This design was run with modified .lib files in place of the original ASAP7 PDK's. Gate delays, capacitances and power were changed (see the excerpt below), so these are not the results of the original ASAP7. The PDK's .lef, .gds and wire RC files are unchanged.

File: src/rtl/voice_sequencer_mixer.sv
// Voice-slot sequencer plus per-voice gain mixer for the time-multiplexed synth pipeline.
// Optional peak-magnitude tracker enabled by defining MIX_PEAK_EN.
module voice_sequencer_mixer #(
    parameter int unsigned NUM_VOICES = 256,
    parameter int unsigned PHASES     = 4,
    parameter int unsigned SAMPLE_W   = 16,
    parameter int unsigned MIX_W      = 24
) (
    input  logic                            i_clk,
    input  logic                            i_reset,
    input  logic                            i_enable,
    output logic                            o_ready,
    output logic [$clog2(NUM_VOICES)-1:0]   o_voice_index,
    output logic [$clog2(PHASES)-1:0]       o_phase,
    output logic                            o_slot_start,
    input  logic [SAMPLE_W-1:0]             i_sample,
    input  logic                            i_sample_valid,
    input  logic [$clog2(NUM_VOICES)-1:0]   i_sample_voice,
    input  logic                            i_gain_wr,
    input  logic [$clog2(NUM_VOICES)-1:0]   i_gain_voice,
    input  logic [7:0]                      i_gain,
    output logic [MIX_W-1:0]                o_mixed_sample,
    output logic                            o_mixed_valid,
    output logic                            o_clip,
    input  logic                            i_clip_clear,
    output logic [MIX_W-2:0]                o_peak
);
    localparam int unsigned VI_W   = $clog2(NUM_VOICES);
    localparam int unsigned PH_W   = $clog2(PHASES);
    localparam int unsigned TERM_W = SAMPLE_W + 9;
    localparam int unsigned SUM_W  = ((MIX_W > TERM_W) ? MIX_W : TERM_W) + 1;

    localparam logic signed [SUM_W-1:0] SAT_MAX = {{(SUM_W-MIX_W+1){1'b0}}, {(MIX_W-1){1'b1}}};
    localparam logic signed [SUM_W-1:0] SAT_MIN = {{(SUM_W-MIX_W+1){1'b1}}, {(MIX_W-1){1'b0}}};
    localparam logic signed [MIX_W-1:0] MIX_MAX = {1'b0, {(MIX_W-1){1'b1}}};
    localparam logic signed [MIX_W-1:0] MIX_MIN = {1'b1, {(MIX_W-1){1'b0}}};

    typedef enum logic [1:0] {ST_INIT, ST_IDLE, ST_RUN} state_e;

    state_e            state_q, state_d;
    logic [VI_W-1:0]   cnt_q, cnt_d;
    logic              ready_q, ready_d;
    logic [PH_W-1:0]   phase_q, phase_d;
    logic [VI_W-1:0]   index_q, index_d;
    logic              slot_q, slot_d;

    // Sequencer: gain-init sweep, then slot/phase counting gated by i_enable
    always_comb begin
        state_d = state_q;
        cnt_d   = cnt_q;
        ready_d = ready_q;
        phase_d = phase_q;
        index_d = index_q;
        slot_d  = 1'b0;
        case (state_q)
            ST_INIT: begin
                cnt_d = cnt_q + VI_W'(1);
                if (cnt_q == VI_W'(NUM_VOICES - 1)) begin
                    state_d = ST_IDLE;
                    ready_d = 1'b1;
                end
            end
            ST_IDLE: begin
                if (i_enable) begin
                    state_d = ST_RUN;
                    phase_d = '0;
                    index_d = '0;
                    slot_d  = 1'b1;
                end
            end
            ST_RUN: begin
                if (i_enable) begin
                    if (phase_q == PH_W'(PHASES - 1)) begin
                        phase_d = '0;
                        index_d = index_q + VI_W'(1);
                        slot_d  = 1'b1;
                    end else begin
                        phase_d = phase_q + PH_W'(1);
                    end
                end
            end
            default: state_d = ST_INIT;
        endcase
    end

    always_ff @(posedge i_clk) begin
        if (i_reset) begin
            state_q <= ST_INIT;
            cnt_q   <= '0;
            ready_q <= 1'b0;
            phase_q <= '0;
            index_q <= '0;
            slot_q  <= 1'b0;
        end else begin
            state_q <= state_d;
            cnt_q   <= cnt_d;
            ready_q <= ready_d;
            phase_q <= phase_d;
            index_q <= index_d;
            slot_q  <= slot_d;
        end
    end

    // Gain RAM: init sweep owns the write port; reads return pre-write data
    logic [7:0]      gain_mem [NUM_VOICES];
    logic            gain_we;
    logic [VI_W-1:0] gain_waddr;
    logic [7:0]      gain_wdata;
    logic [7:0]      s1_gain_q;

    always_comb begin
        gain_we    = (state_q == ST_INIT) || i_gain_wr;
        gain_waddr = (state_q == ST_INIT) ? cnt_q : i_gain_voice;
        gain_wdata = (state_q == ST_INIT) ? 8'd128 : i_gain;
    end

    always_ff @(posedge i_clk) begin
        if (gain_we) gain_mem[gain_waddr] <= gain_wdata;
        s1_gain_q <= gain_mem[i_sample_voice];
    end

    logic signed [SAMPLE_W-1:0] s1_sample_q;
    logic                       s1_vld_q, s1_first_q, s1_last_q;
    logic signed [TERM_W-1:0]   term_q, term_d, prod;
    logic signed [8:0]          gain_ext;
    logic                       s2_vld_q, s2_first_q, s2_last_q;

    always_comb begin
        gain_ext = {1'b0, s1_gain_q};
        prod     = TERM_W'(s1_sample_q) * TERM_W'(gain_ext);
        term_d   = prod >>> 7;
    end

    always_ff @(posedge i_clk) begin
        if (i_reset) begin
            s1_sample_q <= '0;
            s1_vld_q    <= 1'b0;
            s1_first_q  <= 1'b0;
            s1_last_q   <= 1'b0;
            term_q      <= '0;
            s2_vld_q    <= 1'b0;
            s2_first_q  <= 1'b0;
            s2_last_q   <= 1'b0;
        end else begin
            s1_sample_q <= i_sample;
            s1_vld_q    <= i_sample_valid && (state_q != ST_INIT);
            s1_first_q  <= (i_sample_voice == VI_W'(0));
            s1_last_q   <= (i_sample_voice == VI_W'(NUM_VOICES - 1));
            term_q      <= term_d;
            s2_vld_q    <= s1_vld_q;
            s2_first_q  <= s1_first_q;
            s2_last_q   <= s1_last_q;
        end
    end

    logic signed [MIX_W-1:0] acc_q, acc_d, mixed_q, mixed_d, base, sat_val;
    logic signed [SUM_W-1:0] sum;
    logic                    ovf, mvalid_q, mvalid_d, clip_q, clip_d;

    // Saturating accumulate; voice 0 restarts the frame, last voice emits it
    always_comb begin
        base    = s2_first_q ? '0 : acc_q;
        sum     = SUM_W'(term_q) + SUM_W'(base);
        ovf     = 1'b0;
        sat_val = MIX_W'(sum);
        if (sum > SAT_MAX) begin
            sat_val = MIX_MAX;
            ovf     = 1'b1;
        end else if (sum < SAT_MIN) begin
            sat_val = MIX_MIN;
            ovf     = 1'b1;
        end
        acc_d    = acc_q;
        mixed_d  = mixed_q;
        mvalid_d = 1'b0;
        clip_d   = i_clip_clear ? 1'b0 : clip_q;
        if (s2_vld_q) begin
            if (ovf) clip_d = 1'b1;
            if (s2_last_q) begin
                mixed_d  = sat_val;
                mvalid_d = 1'b1;
                acc_d    = '0;
            end else begin
                acc_d = sat_val;
            end
        end
    end

    always_ff @(posedge i_clk) begin
        if (i_reset) begin
            acc_q    <= '0;
            mixed_q  <= '0;
            mvalid_q <= 1'b0;
            clip_q   <= 1'b0;
        end else begin
            acc_q    <= acc_d;
            mixed_q  <= mixed_d;
            mvalid_q <= mvalid_d;
            clip_q   <= clip_d;
        end
    end

`ifdef MIX_PEAK_EN
    logic [MIX_W-2:0] peak_q, peak_d, mag;

    // Magnitude of the emitted sample; most-negative value clamps to max positive
    always_comb begin
        if (sat_val == MIX_MIN)   mag = {(MIX_W-1){1'b1}};
        else if (sat_val[MIX_W-1]) mag = (MIX_W-1)'(-sat_val);
        else                      mag = (MIX_W-1)'(sat_val);
        peak_d = i_clip_clear ? '0 : peak_q;
        if (s2_vld_q && s2_last_q && (i_clip_clear || (mag > peak_q))) peak_d = mag;
    end

    always_ff @(posedge i_clk) begin
        if (i_reset) peak_q <= '0;
        else         peak_q <= peak_d;
    end

    assign o_peak = peak_q;
`else
    assign o_peak = '0;
`endif

    assign o_ready        = ready_q;
    assign o_voice_index  = index_q;
    assign o_phase        = phase_q;
    assign o_slot_start   = slot_q;
    assign o_mixed_sample = mixed_q;
    assign o_mixed_valid  = mvalid_q;
    assign o_clip         = clip_q;

endmodule

File: config.mk
export PLATFORM = asap7
export DESIGN_NAME = voice_sequencer_mixer
export DESIGN_NICKNAME = d
export VERILOG_FILES = /design/src/rtl/voice_sequencer_mixer.sv
export SDC_FILE = /design/constraint.sdc
export NUM_CORES = 2
export LEC_CHECK = 0
export BC_NLDM_LIB_FILES = /design/modified/asap7sc7p5t_AO_RVT_FF_nldm_211120.lib /design/modified/asap7sc7p5t_INVBUF_RVT_FF_nldm_220122.lib /design/modified/asap7sc7p5t_OA_RVT_FF_nldm_211120.lib /design/modified/asap7sc7p5t_SIMPLE_RVT_FF_nldm_211120.lib /design/modified/asap7sc7p5t_SEQ_RVT_FF_nldm_220123.lib
export BUFFER_PORTS_ARGS = -buffer_cell BUFx2_ASAP7_75t_R
export CORE_MARGIN = 1.2
export CORE_UTILIZATION = 57
export CORNER = BC
export CTS_BUF_LIST = BUFx8_ASAP7_75t_R BUFx16f_ASAP7_75t_R
export CTS_CLUSTER_DIAMETER = 20
export DETAILED_ROUTE_END_ITERATION = 6
export PLACE_DENSITY = 0.82
export SYNTH_ARGS = -nofsm -noshare
export SYNTH_HDL_FRONTEND = slang
export SYNTH_SLANG_ARGS = --single-unit
File: constraint.sdc
# times in ps, capacitances in fF
create_clock -name i_clk -period 1090 [get_ports i_clk]
set_clock_uncertainty 15 [all_clocks]
set_input_delay 54.5 -clock i_clk [delete_from_list [all_inputs] [get_ports i_clk]]
set_output_delay 54.5 -clock i_clk [all_outputs]
set_load 5 [all_outputs]
File: asap7_excerpts/config.mk
# From asap7/config.mk (excerpt)
# The design's config.mk overrides what is set with ?=.
export DONT_USE_CELLS          = *x1p*_ASAP7* *xp*_ASAP7*
export DONT_USE_CELLS          += SDF* ICG*
export IO_PLACER_H             ?= M4
export IO_PLACER_V             ?= M5
export MIN_ROUTING_LAYER       ?= M2
export MIN_CLK_ROUTING_LAYER   ?= M4
export MAX_ROUTING_LAYER       ?= M7
File: asap7_excerpts/tech.lef
# From asap7/lef/asap7_tech_1x_201209.lef (excerpt)
LAYER M1
  TYPE ROUTING ;
  DIRECTION VERTICAL ;
  PITCH 0.036 ;
  WIDTH 0.018 ;
END M1
LAYER M2
  TYPE ROUTING ;
  DIRECTION HORIZONTAL ;
  WIDTH 0.018 ;
  PITCH 0.045 0.036 ;
END M2
LAYER M3
  TYPE ROUTING ;
  DIRECTION VERTICAL ;
  PITCH 0.036 ;
  WIDTH 0.018 ;
END M3
LAYER M4
  TYPE ROUTING ;
  DIRECTION HORIZONTAL ;
  PITCH 0.048 ;
  WIDTH 0.024 ;
END M4
LAYER M5
  TYPE ROUTING ;
  DIRECTION VERTICAL ;
  PITCH 0.048 ;
  WIDTH 0.024 ;
END M5
LAYER M6
  TYPE ROUTING ;
  DIRECTION HORIZONTAL ;
  PITCH 0.064 ;
  WIDTH 0.032 ;
END M6
LAYER M7
  TYPE ROUTING ;
  DIRECTION VERTICAL ;
  PITCH 0.064 ;
  WIDTH 0.032 ;
  TYPE ROUTING ;
  DIRECTION VERTICAL ;
END M7
# From asap7/lef/asap7sc7p5t_28_R_1x_220121a.lef (excerpt)
SITE asap7sc7p5t
  CLASS CORE ;
  SIZE 0.054 BY 0.270 ;
END asap7sc7p5t
File: asap7_excerpts/setRC.tcl
# From asap7/setRC.tcl (excerpt)
# Resistance in kohm and capacitance in fF, per um of wire. Final timing uses extracted values instead.
set_layer_rc -layer M2 -resistance 4.62311E-02 -capacitance 1.84542E-01
set_layer_rc -layer M3 -resistance 3.63251E-02 -capacitance 1.53955E-01
set_layer_rc -layer M4 -resistance 2.03083E-02 -capacitance 1.89434E-01
set_layer_rc -layer M5 -resistance 1.93005E-02 -capacitance 1.71593E-01
set_layer_rc -layer M6 -resistance 1.18619E-02 -capacitance 1.76146E-01
set_layer_rc -layer M7 -resistance 1.25311E-02 -capacitance 1.47030E-01
set_wire_rc -signal -resistance 3.23151E-02 -capacitance 1.73323E-01
set_wire_rc -clock -resistance 5.13971E-02 -capacitance 1.44549E-01
File: asap7_excerpts/modified/cells.lib
/* modified .lib (not the original values) */
/* An excerpt, not the whole library; the values are the modified ones that the flow read. It holds,
   for a selection of cell families, the type with the most instances after synthesis. Some cells of
   the worst setup path after synthesis are included. Delay tables are given for some arcs of that
   path, cut to the rows and columns near its slews and loads. Where several tables fit an arc's
   edges, the slowest sets its delay; tables that set no delay on this path are left out. Further
   tables are examples, with their first few index points only. All files have the units and
   conditions of the first. Other cells, attributes and tables are omitted. */
/* /design/modified/asap7sc7p5t_AO_RVT_FF_nldm_211120.lib (modified) */
library (asap7sc7p5t_AO_RVT_FF_nldm_211120) {
  delay_model : table_lookup;
  capacitive_load_unit (1,ff);
  leakage_power_unit : "1pW";
  time_unit : "1ps";
  voltage_unit : "1V";
  nom_voltage : 0.77;
  lu_table_template (delay_template_7x7_x1) {
    variable_1 : input_net_transition;
    variable_2 : total_output_net_capacitance;
  }
  power_lut_template (power_template_7x7_x1) {
    variable_1 : input_transition_time;
    variable_2 : total_output_net_capacitance;
  }
  cell (AO21x1_ASAP7_75t_R) {
    area : 0.08748;
    leakage_power () {
      value : 101.699;
    }
    pin (Y) {
      direction : output;
      function : "(A1 * A2) + (B)";
      max_capacitance : 46.08;
      timing () {
        related_pin : "A1";
        timing_sense : positive_unate;
        timing_type : combinational;
        cell_rise (delay_template_7x7_x1) {
          index_1 ("5, 10, 20");
          index_2 ("0.72, 1.44");
          values ( \
            "16.1202, 19.094", \
            "17.268, 20.2467", \
            "19.1684, 22.2016" \
          );
        }
      }
      internal_power () {
        related_pin : "B";
        when : "(!A1 * !A2)";
        rise_power (power_template_7x7_x1) {
          index_1 ("5, 10, 20");
          index_2 ("0.72, 1.44");
          values ( \
            "0.103387, 0.108251", \
            "0.0984231, 0.102425", \
            "0.0955164, 0.0991443" \
          );
        }
      }
    }
    pin (A1) {
      direction : input;
      capacitance : 0.725409;
    }
    pin (A2) {
      direction : input;
      capacitance : 0.741982;
    }
    pin (B) {
      direction : input;
      capacitance : 0.742322;
    }
  }
}
/* /design/modified/asap7sc7p5t_INVBUF_RVT_FF_nldm_220122.lib (modified) */
library (asap7sc7p5t_INVBUF_RVT_FF_nldm_211120) {
  lu_table_template (delay_template_7x7_x1) {
    variable_1 : input_net_transition;
    variable_2 : total_output_net_capacitance;
  }
  cell (BUFx2_ASAP7_75t_R) {
    area : 0.0729;
    leakage_power () {
      value : 124.379;
    }
    pin (Y) {
      direction : output;
      function : "A";
      max_capacitance : 92.16;
      timing () {
        related_pin : "A";
        timing_sense : positive_unate;
        timing_type : combinational;
        cell_rise (delay_template_7x7_x1) {
          index_1 ("10, 20, 40, 80, 160");
          index_2 ("5.76, 11.52, 23.04");
          values ( \
            "24.9426, 34.2529, 52.5538", \
            "28.1921, 37.5011, 55.8149", \
            "32.7488, 42.1466, 60.4685", \
            "38.765, 48.0932, 66.5266", \
            "46.5686, 55.8896, 74.2009" \
          );
        }
      }
    }
    pin (A) {
      direction : input;
      capacitance : 0.732843;
    }
  }
  cell (INVx1_ASAP7_75t_R) {
    area : 0.04374;
    leakage_power () {
      value : 40.1179;
    }
    pin (Y) {
      direction : output;
      function : "!A";
      max_capacitance : 46.08;
      timing () {
        related_pin : "A";
        timing_sense : negative_unate;
        timing_type : combinational;
        cell_rise (delay_template_7x7_x1) {
          index_1 ("40, 80");
          index_2 ("1.44, 2.88, 5.76");
          values ( \
            "23.0793, 32.1611, 45.9129", \
            "31.1853, 43.2915, 61.8049" \
          );
        }
      }
    }
    pin (A) {
      direction : input;
      capacitance : 0.629019;
    }
  }
}
/* /design/modified/asap7sc7p5t_OA_RVT_FF_nldm_211120.lib (modified) */
library (asap7sc7p5t_OA_RVT_FF_nldm_211120) {
  lu_table_template (delay_template_7x7_x1) {
    variable_1 : input_net_transition;
    variable_2 : total_output_net_capacitance;
  }
  cell (OA211x2_ASAP7_75t_R) {
    area : 0.11664;
    leakage_power () {
      value : 250.504;
    }
    pin (Y) {
      direction : output;
      function : "(A1 * B * C) + (A2 * B * C)";
      max_capacitance : 92.16;
    }
    pin (A1) {
      direction : input;
      capacitance : 0.449168;
    }
    pin (A2) {
      direction : input;
      capacitance : 0.473448;
    }
    pin (B) {
      direction : input;
      capacitance : 0.362724;
    }
    pin (C) {
      direction : input;
      capacitance : 0.371227;
    }
  }
  cell (OA21x2_ASAP7_75t_R) {
    area : 0.10206;
    pin (Y) {
      direction : output;
      function : "(A1 * B) + (A2 * B)";
      max_capacitance : 92.16;
      timing () {
        related_pin : "A2";
        timing_sense : positive_unate;
        timing_type : combinational;
        cell_fall (delay_template_7x7_x1) {
          index_1 ("20, 40");
          index_2 ("1.44, 2.88, 5.76");
          values ( \
            "35.5506, 39.6351, 46.4996", \
            "43.3838, 47.6384, 54.6691" \
          );
        }
      }
    }
    pin (A1) {
      direction : input;
      capacitance : 0.513236;
    }
    pin (A2) {
      direction : input;
      capacitance : 0.538247;
    }
    pin (B) {
      direction : input;
      capacitance : 0.528146;
    }
  }
}
/* /design/modified/asap7sc7p5t_SIMPLE_RVT_FF_nldm_211120.lib (modified) */
library (asap7sc7p5t_SIMPLE_RVT_FF_nldm_250407) {
  lu_table_template (delay_template_7x7) {
    variable_1 : input_net_transition;
    variable_2 : total_output_net_capacitance;
  }
  power_lut_template (power_template_7x7) {
    variable_1 : input_transition_time;
    variable_2 : total_output_net_capacitance;
  }
  cell (AND2x2_ASAP7_75t_R) {
    area : 0.08748;
    cell_leakage_power : 120.634;
    leakage_power () {
      value : 120.634;
    }
    pin (Y) {
      direction : output;
      function : "(A * B)";
      max_capacitance : 92.16;
    }
    pin (A) {
      direction : input;
      capacitance : 0.588148;
    }
    pin (B) {
      direction : input;
      capacitance : 0.600091;
    }
  }
  cell (AND4x2_ASAP7_75t_R) {
    area : 0.11664;
    pin (Y) {
      direction : output;
      function : "(A * B * C * D)";
      max_capacitance : 92.16;
      timing () {
        related_pin : "A";
        timing_sense : positive_unate;
        timing_type : combinational;
        cell_fall (delay_template_7x7) {
          index_1 ("5, 10, 20");
          index_2 ("1.44, 2.88");
          values ( \
            "19.9209, 23.4001", \
            "22.7505, 26.2338", \
            "27.6776, 31.2069" \
          );
        }
      }
    }
    pin (A) {
      direction : input;
      capacitance : 0.683122;
    }
    pin (B) {
      direction : input;
      capacitance : 0.638188;
    }
    pin (C) {
      direction : input;
      capacitance : 0.635822;
    }
    pin (D) {
      direction : input;
      capacitance : 0.654262;
    }
  }
  cell (FAx1_ASAP7_75t_R) {
    area : 0.20412;
    cell_leakage_power : 229.779;
    leakage_power () {
      value : 229.779;
    }
    pin (CON) {
      direction : output;
      function : "(!A * !B) + (!A * !CI) + (!B * !CI)";
      max_capacitance : 46.08;
    }
    pin (SN) {
      direction : output;
      function : "(A * B * !CI) + (A * !B * CI) + (!A * B * CI) + (!A * !B * !CI)";
      max_capacitance : 46.08;
      timing () {
        related_pin : "CON";
        timing_sense : negative_unate;
        timing_type : combinational_rise;
        when : "(!A * !B * CI)";
        cell_rise (delay_template_7x7) {
          index_1 ("40, 80");
          index_2 ("0.72, 1.44");
          values ( \
            "30.1392, 38.1074", \
            "39.5168, 50.0197" \
          );
        }
      }
    }
    pin (A) {
      direction : input;
      capacitance : 2.04328;
    }
    pin (B) {
      direction : input;
      capacitance : 2.24198;
    }
    pin (CI) {
      direction : input;
      capacitance : 1.65129;
    }
  }
  cell (NAND2x1_ASAP7_75t_R) {
    area : 0.08748;
    cell_leakage_power : 106.613;
    leakage_power () {
      value : 106.613;
    }
    pin (Y) {
      direction : output;
      function : "(!A) + (!B)";
      max_capacitance : 46.08;
      timing () {
        related_pin : "A";
        timing_sense : negative_unate;
        timing_type : combinational;
        cell_rise (delay_template_7x7) {
          index_1 ("5, 10, 20");
          index_2 ("0.72, 1.44");
          values ( \
            "8.76308, 11.0256", \
            "10.6152, 12.8913", \
            "13.8926, 16.6007" \
          );
        }
      }
    }
    pin (A) {
      direction : input;
      capacitance : 1.1653;
    }
    pin (B) {
      direction : input;
      capacitance : 1.16699;
    }
  }
  cell (NOR2x1_ASAP7_75t_R) {
    area : 0.08748;
    cell_leakage_power : 91.2871;
    leakage_power () {
      value : 91.2871;
    }
    pin (Y) {
      direction : output;
      function : "(!A * !B)";
      max_capacitance : 46.08;
      timing () {
        related_pin : "B";
        timing_sense : negative_unate;
        timing_type : combinational;
        cell_fall (delay_template_7x7) {
          index_1 ("40, 80");
          index_2 ("0.72, 1.44, 2.88, 5.76");
          values ( \
            "17.7859, 23.227, 32.0118, 45.6866", \
            "22.6667, 29.8254, 41.3738, 59.4904" \
          );
        }
      }
      internal_power () {
        related_pin : "B";
        rise_power (power_template_7x7) {
          index_1 ("5, 10");
          index_2 ("0.72, 1.44");
          values ( \
            "0.524499, 0.536621", \
            "0.511023, 0.521075" \
          );
        }
      }
    }
    pin (A) {
      direction : input;
      capacitance : 1.34001;
    }
    pin (B) {
      direction : input;
      capacitance : 1.35815;
    }
  }
  cell (OR3x1_ASAP7_75t_R) {
    area : 0.08748;
    cell_leakage_power : 175.464;
    leakage_power () {
      value : 175.464;
    }
    pin (Y) {
      direction : output;
      function : "(A) + (B) + (C)";
      max_capacitance : 46.08;
      timing () {
        related_pin : "B";
        timing_sense : positive_unate;
        timing_type : combinational;
        cell_fall (delay_template_7x7) {
          index_1 ("10, 20");
          index_2 ("0.72, 1.44, 2.88");
          values ( \
            "26.3572, 29.6824, 35.2114", \
            "29.2172, 32.5397, 38.0805" \
          );
        }
      }
    }
    pin (A) {
      direction : input;
      capacitance : 0.588326;
    }
    pin (B) {
      direction : input;
      capacitance : 0.551868;
    }
    pin (C) {
      direction : input;
      capacitance : 0.581641;
    }
  }
  cell (TIELOx1_ASAP7_75t_R) {
    area : 0.04374;
    cell_leakage_power : 2.25279;
    leakage_power () {
      value : 2.25279;
    }
    pin (L) {
      direction : output;
      function : "0";
    }
  }
  cell (XNOR2x2_ASAP7_75t_R) {
    area : 0.16038;
    cell_leakage_power : 216.111;
    leakage_power () {
      value : 216.111;
    }
    pin (Y) {
      direction : output;
      function : "(A * B) + (!A * !B)";
      max_capacitance : 92.16;
    }
    pin (A) {
      direction : input;
      capacitance : 1.19046;
    }
    pin (B) {
      direction : input;
      capacitance : 1.11577;
    }
  }
  cell (XOR2x2_ASAP7_75t_R) {
    area : 0.16038;
    pin (Y) {
      direction : output;
      function : "(A * !B) + (!A * B)";
      max_capacitance : 92.16;
      timing () {
        related_pin : "A";
        timing_sense : non_unate;
        timing_type : combinational;
        cell_rise (delay_template_7x7) {
          index_1 ("80, 160, 320");
          index_2 ("1.44, 2.88, 5.76");
          values ( \
            "68.8425, 73.7148, 82.0152", \
            "84.4829, 89.3615, 97.6937", \
            "108.187, 113.118, 121.479" \
          );
        }
      }
    }
    pin (A) {
      direction : input;
      capacitance : 1.09541;
    }
    pin (B) {
      direction : input;
      capacitance : 1.18991;
    }
  }
}
/* /design/modified/asap7sc7p5t_SEQ_RVT_FF_nldm_220123.lib (modified) */
library (asap7sc7p5t_SEQ_RVT_FF_nldm_220123) {
  lu_table_template (delay_template_7x7) {
    variable_1 : input_net_transition;
    variable_2 : total_output_net_capacitance;
  }
  power_lut_template (passive_power_template_7x1) {
    variable_1 : input_transition_time;
  }
  cell (DFFHQNx1_ASAP7_75t_R) {
    area : 0.2916;
    leakage_power () {
      value : 311.945;
    }
    pin (QN) {
      direction : output;
      function : "IQN";
      max_capacitance : 46.08;
      timing () {
        related_pin : "CLK";
        timing_sense : non_unate;
        timing_type : rising_edge;
        cell_rise (delay_template_7x7) {
          index_1 ("5, 10");
          index_2 ("2.88, 5.76");
          values ( \
            "53.5915, 65.0784", \
            "55.531, 67.0437" \
          );
        }
      }
    }
    pin (CLK) {
      direction : input;
      capacitance : 0.574211;
      internal_power () {
        when : "(!D * !QN)";
        fall_power (passive_power_template_7x1) {
          index_1 ("5, 10");
          values ( \
            "0.379568, 0.376504" \
          );
        }
      }
    }
    pin (D) {
      direction : input;
      capacitance : 0.683485;
    }
    ff (IQN,IQNN) {
      clocked_on : "CLK";
      next_state : "!D";
    }
  }
}
Results with the modified .lib:
---- Cells and area after synthesis, for the excerpt's cell types ----
cells by type
  cell type         number  total area (µm²)
  NOR2x1            2172    190.007
  DFFHQNx1          2168    632.189
  AO21x1            1892    165.512
  INVx1             1229    53.756
  NAND2x1           1198    104.801
  BUFx2             1092    79.607
  OA211x2           1025    119.556
  OA21x2            377     38.477
  OR3x1             250     21.870
  AND2x2            134     11.722
  FAx1              91      18.575
  XNOR2x2           78      12.510
  XOR2x2            21      3.368
  AND4x2            1       0.117
  TIELOx1           1       0.044
  other types (27)  765     86.401
  all cells         12494   1538.511

---- Worst setup path after synthesis, arc by arc ----
OpenSTA, ideal clock, no wires.
launch
  path kind ............................... reg-to-reg
  launch clock arrival .................... 0.0 ps
arc by arc
  cell type  arc        edge in and out  slew at the input (ps)  output load (fF)  arc delay (ps)
  DFFHQNx1   CLK -> QN  rise -> rise     0.0                     4.59              58.4
  BUFx2      A -> Y     rise -> rise     44.6                    7.94              37.0
  BUFx2      A -> Y     rise -> rise     32.5                    13.58             43.7
  NOR2x1     B -> Y     rise -> fall     51.9                    2.24              30.5
  FAx1       B -> SN    fall -> fall     36.2                    2.44              103.1
  XOR2x2     A -> Y     fall -> rise     80.1                    2.04              70.9
  FAx1       A -> CON   rise -> fall     22.8                    0.63              25.8
  FAx1       CON -> SN  fall -> rise     42.5                    0.63              29.7
  INVx1      A -> Y     rise -> fall     47.1                    2.04              24.2
  FAx1       A -> CON   fall -> rise     30.3                    3.28              61.1
  FAx1       CON -> SN  rise -> fall     106.1                   1.74              47.7
  INVx1      A -> Y     fall -> rise     67.5                    2.24              34.8
  FAx1       B -> CON   rise -> fall     42.9                    2.35              53.3
  MAJx2      B -> Y     fall -> fall     86.6                    1.62              70.5
  OA21x2     A2 -> Y    fall -> fall     21.1                    1.57              36.3
  OR3x1      B -> Y     fall -> fall     14.4                    1.50              31.2
  OA211x2    B -> Y     fall -> fall     16.5                    1.07              47.5
  OR4x1      C -> Y     fall -> fall     18.1                    0.68              35.4
  AND4x2     A -> Y     fall -> fall     12.9                    2.09              25.8
  MAJx2      C -> Y     fall -> fall     13.9                    1.08              38.3
  MAJx2      C -> Y     fall -> fall     18.7                    3.62              48.1
  MAJx2      C -> Y     fall -> fall     28.6                    1.08              44.0
  MAJx2      C -> Y     fall -> fall     18.5                    1.18              40.7
  XOR2x2     B -> Y     fall -> rise     19.0                    0.60              49.3
  AND2x2     B -> Y     rise -> rise     12.5                    0.68              25.3
end of the path
  arrival time ............................ 1112.5 ps
  data required time ...................... 1055.9 ps
  setup slack ............................. -56.6 ps

Results with the modified .lib:
==> results by group <==
Drt
  – Routed WL per cell: 2.81 um
  – Drt drc: 0
  – WL final: 35200 um
  – DR iter-0 viols: 2872
  – Vias: 106127
  – Vias per cell: 8.48
  – Drt first pass iters: 6
  – Post-route ant nets: 0

GRT
  – First-pass GRT wire length: 52200 um
  – Global Route Usage Sum: 13.7%
  – GR Overflow Total: 0
  – Vias in the first global route: 93158
  – Largest net degree at the start of global routing: 121

Timing
  – Final Setup Violations: 0
  – Crit path time final: 1086 ps
  – Peak Freq: 921 MHz
  – Final period util: 99.6%
  – Relative slew slack: -29.5%
  – RSZ-0062 raised after global routing: yes
  – Max-slew violations: 141
  – Final Hold Violating Endpoints: 0
  – Worst Max-Slew Pin Slew: 414 ps

Final layout
  – Fillers: 12582
  – Fin util: 57.9%
  – Area grow syn2layout: 0.757%
  – Proportion of layout cells with a drive suffix above 1: 19.6%
  – Final Cell Area: 1550 um^2
  – Commonest non-fill, non-tap cells in the layout: DFFHQNx1, NOR2x1, AO21x1
  – Fin nets: 12007
  – Antenna diodes: 0
  – Most common cell after layout, fill and taps aside: DFFHQNx1

Logic synthesis
  – Synth Area per Inst: 0.123 um^2
  – Ys Warns: 1
  – Register area share after synthesis: 41.1%
  – Synth area leaders: DFFHQNx1, NOR2x1, AO21x1
  – Synth top area share: 41.1%
  – Yosys top cell by area: DFFHQNx1
  – Unique masters post-synth: 42
  – Top FF cell, synth: DFFHQNx1
  – Mapped Cells: 12494
  – Share of flip-flops with an asynchronous set or reset: 0%
  – Flops & latches, synth: 2168
  – Mapped Area: 1540 um^2

Clock tree
  – CTS root buffer: BUFx16f
  – TritonCTS Buffers: 94
  – Worst-path clk slew: 21 ps
  – Clock tree buffer depth: 3
  – Htree depth: 3
  – CTS tree: built
  – Worst skew pair latency: 116 ps
  – Sink Count: 2168

Floorplanning
  – Core ar.: 2680 um^2
  – Die Span Y: 54.4 um
  – Die width: 54.4 um
  – Die area: 2950 um^2
  – I/O Pins: 107
  – Starting Density: 57.5%
  – Row cnt: 191

Power
  – Power Total: 4.35 mW
  – P_leak: 1820 nW
  – Power Density: 2810 nW/um^2
  – Peak VDD IR: 2160 uV

Setup path
  – Worst EP arrival: 1162 ps
  – Family with the most delay on the worst path: adder cells
  – CP bufs+invs: 4
  – Startpoint types: flip-flop
  – CP Cell Sequence: BUFx3 -> OR2x2 -> FAx1 -> FAx1 -> BUFx3 -> XNOR2x2 -> FAx1 -> INVx1 -> AO221x1 -> INVx2 -> FAx1 -> MAJx2 -> OA21x2 -> OR3x1 -> OA211x2 -> OR4x1 -> AND4x2 -> MAJx2 -> MAJx2 -> MAJx2 -> MAJx2 -> XOR2x2 -> AND2x2
  – Maximum fanout along the worst path: 3
  – Slowest cell on the critical path: FAx1
  – Worst Path Required: 1167 ps
  – Kind of critical path: reg -> reg
  – CP max stage delay: 93 ps
  – Crit. End Element: flip-flop
  – Most used cell, CP: MAJx2

Placed design
  – Area after DPL: 1500 um^2
  – Hpwl dp: 21500 um
  – Gpl congestion: 0.587
  – I/O Buffers: 83

Run
  – MaxCap Viol Count: 0

Outcome
  – Status: complete, but fails checks
  – Failing checks: slew limit

Hold path
  – Hold Path Class: in -> reg
[synthesized netlist by cell type (51+ instances only)]
master	number
NOR2x1	2172
DFFHQNx1	2168
AO21x1	1892
INVx1	1229
NAND2x1	1198
BUFx2	1092
OA211x2	1025
OA21x2	377
OR3x1	250
OR4x1	157
AOI21x1	151
AND2x2	134
AND3x1	95
FAx1	91
XNOR2x2	78
OR2x2	77
MAJx2	51
[final timing paths]
kind	from	to	slack [ps]	cells after the start
max reg2reg	s1_gain_q[2]$_DFF_P_	term_q[15]$_SDFF_PP0_	4	23
min	i_gain[4]	gain_mem[10][4]$_DFFE_PP_	17	3
max	s1_gain_q[2]$_DFF_P_	term_q[15]$_SDFF_PP0_	4	23
min reg2reg	s1_first_q$_SDFF_PP0_	s2_first_q$_SDFF_PP0_	30	1
[per-stage QoR]
stage	setup WS, ps	std cells	hold WS [ps]	setup TNS (ps)
6_report	4.41	12521	16.6	0
5_1_grt	-29.5	12521	14.8	-45.4
4_1_cts	-12.2	12513	0.616	-12.2
3_5_place_dp	-25.8	12226	34.6	-40.1
3_3_place_gp	-18.9	12226	33.6	-25.2
2_1_floorplan	0.739	12516	32.2	0
[power breakdown]
| group | internal (mW) | switching, mW |
|---|---|---|
| Sequential | 1.59 | 0.0515 |
| Clock | 0.666 | 1.19 |
| Combinational | 0.360 | 0.497 |
| Total | 2.61 | 1.74 |
[per-layer routing]
metal / wire [um] / global-route usage (%)
M3: 17600 / 29.2
M4: 5180 / 3.37
M6: 15 / 0
M5: 669 / 1.70
M2: 11700 / 32.1
M7: 0 / 0
[kinds of logic (layout without fill, tap and decap cells)]
kind of cell               after synthesis  after routing  synth area share, %
buffers and inverters                 2327           1757                 8.70
other                                    1             23              0.00284
AOI/OAI and AO/OA                     3639           3639                 23.9
adders and majority gates              142            142                 1.64
DFF                                   2168           2168                 41.1
xor gates and xnor gates               100            100                 1.04
and+or+nand+nor                       4117           4117                 23.6
[flip-flops by register name, summed over array words and instances, names as in the netlist, 2 cells and up]
name and cells:
cnt_q 8, acc_q 24, state_q 2, s1_sample_q 16, term_q 18, o_phase 2, gain_mem 2048, s1_gain_q 8
o_mixed_sample 24, o_voice_index 8
[area by class of cell]
class                      instances  area (um^2)  area share [%]
tap                              575         16.8            1.08
inverter                        1230         53.9            3.48
clock inverter                    68         9.90           0.639
timing repair buffer             355         30.6            1.98
clock buffer                     104         32.0            2.07
tie                               23         1.01          0.0649
sequential                      2168          632            40.8
multi-input combinational       7998          774            49.9
[tightest hold or removal path, delay by kind of cell]
| family | cells | cell delay (ps) |
|---|---|---|
| buffers and inverters | 1 | 13 |
| AND/OR/NAND/NOR | 1 | 45 |
| AO/OA/AOI/OAI | 1 | 41 |
[timing repair]
| action | CTS | global route |
|---|---|---|
| endpoints found under the hold margin | 64 | 0 |
| setup endpoints to repair | 2 | 4 |
| setup buffers | 12 | 8 |
| gates resized for setup | 9 | 3 |
| hold buffers | 103 | 0 |
| pin swaps | 13 | 18 |
Note: power is estimated with default switching activity, not from simulation.
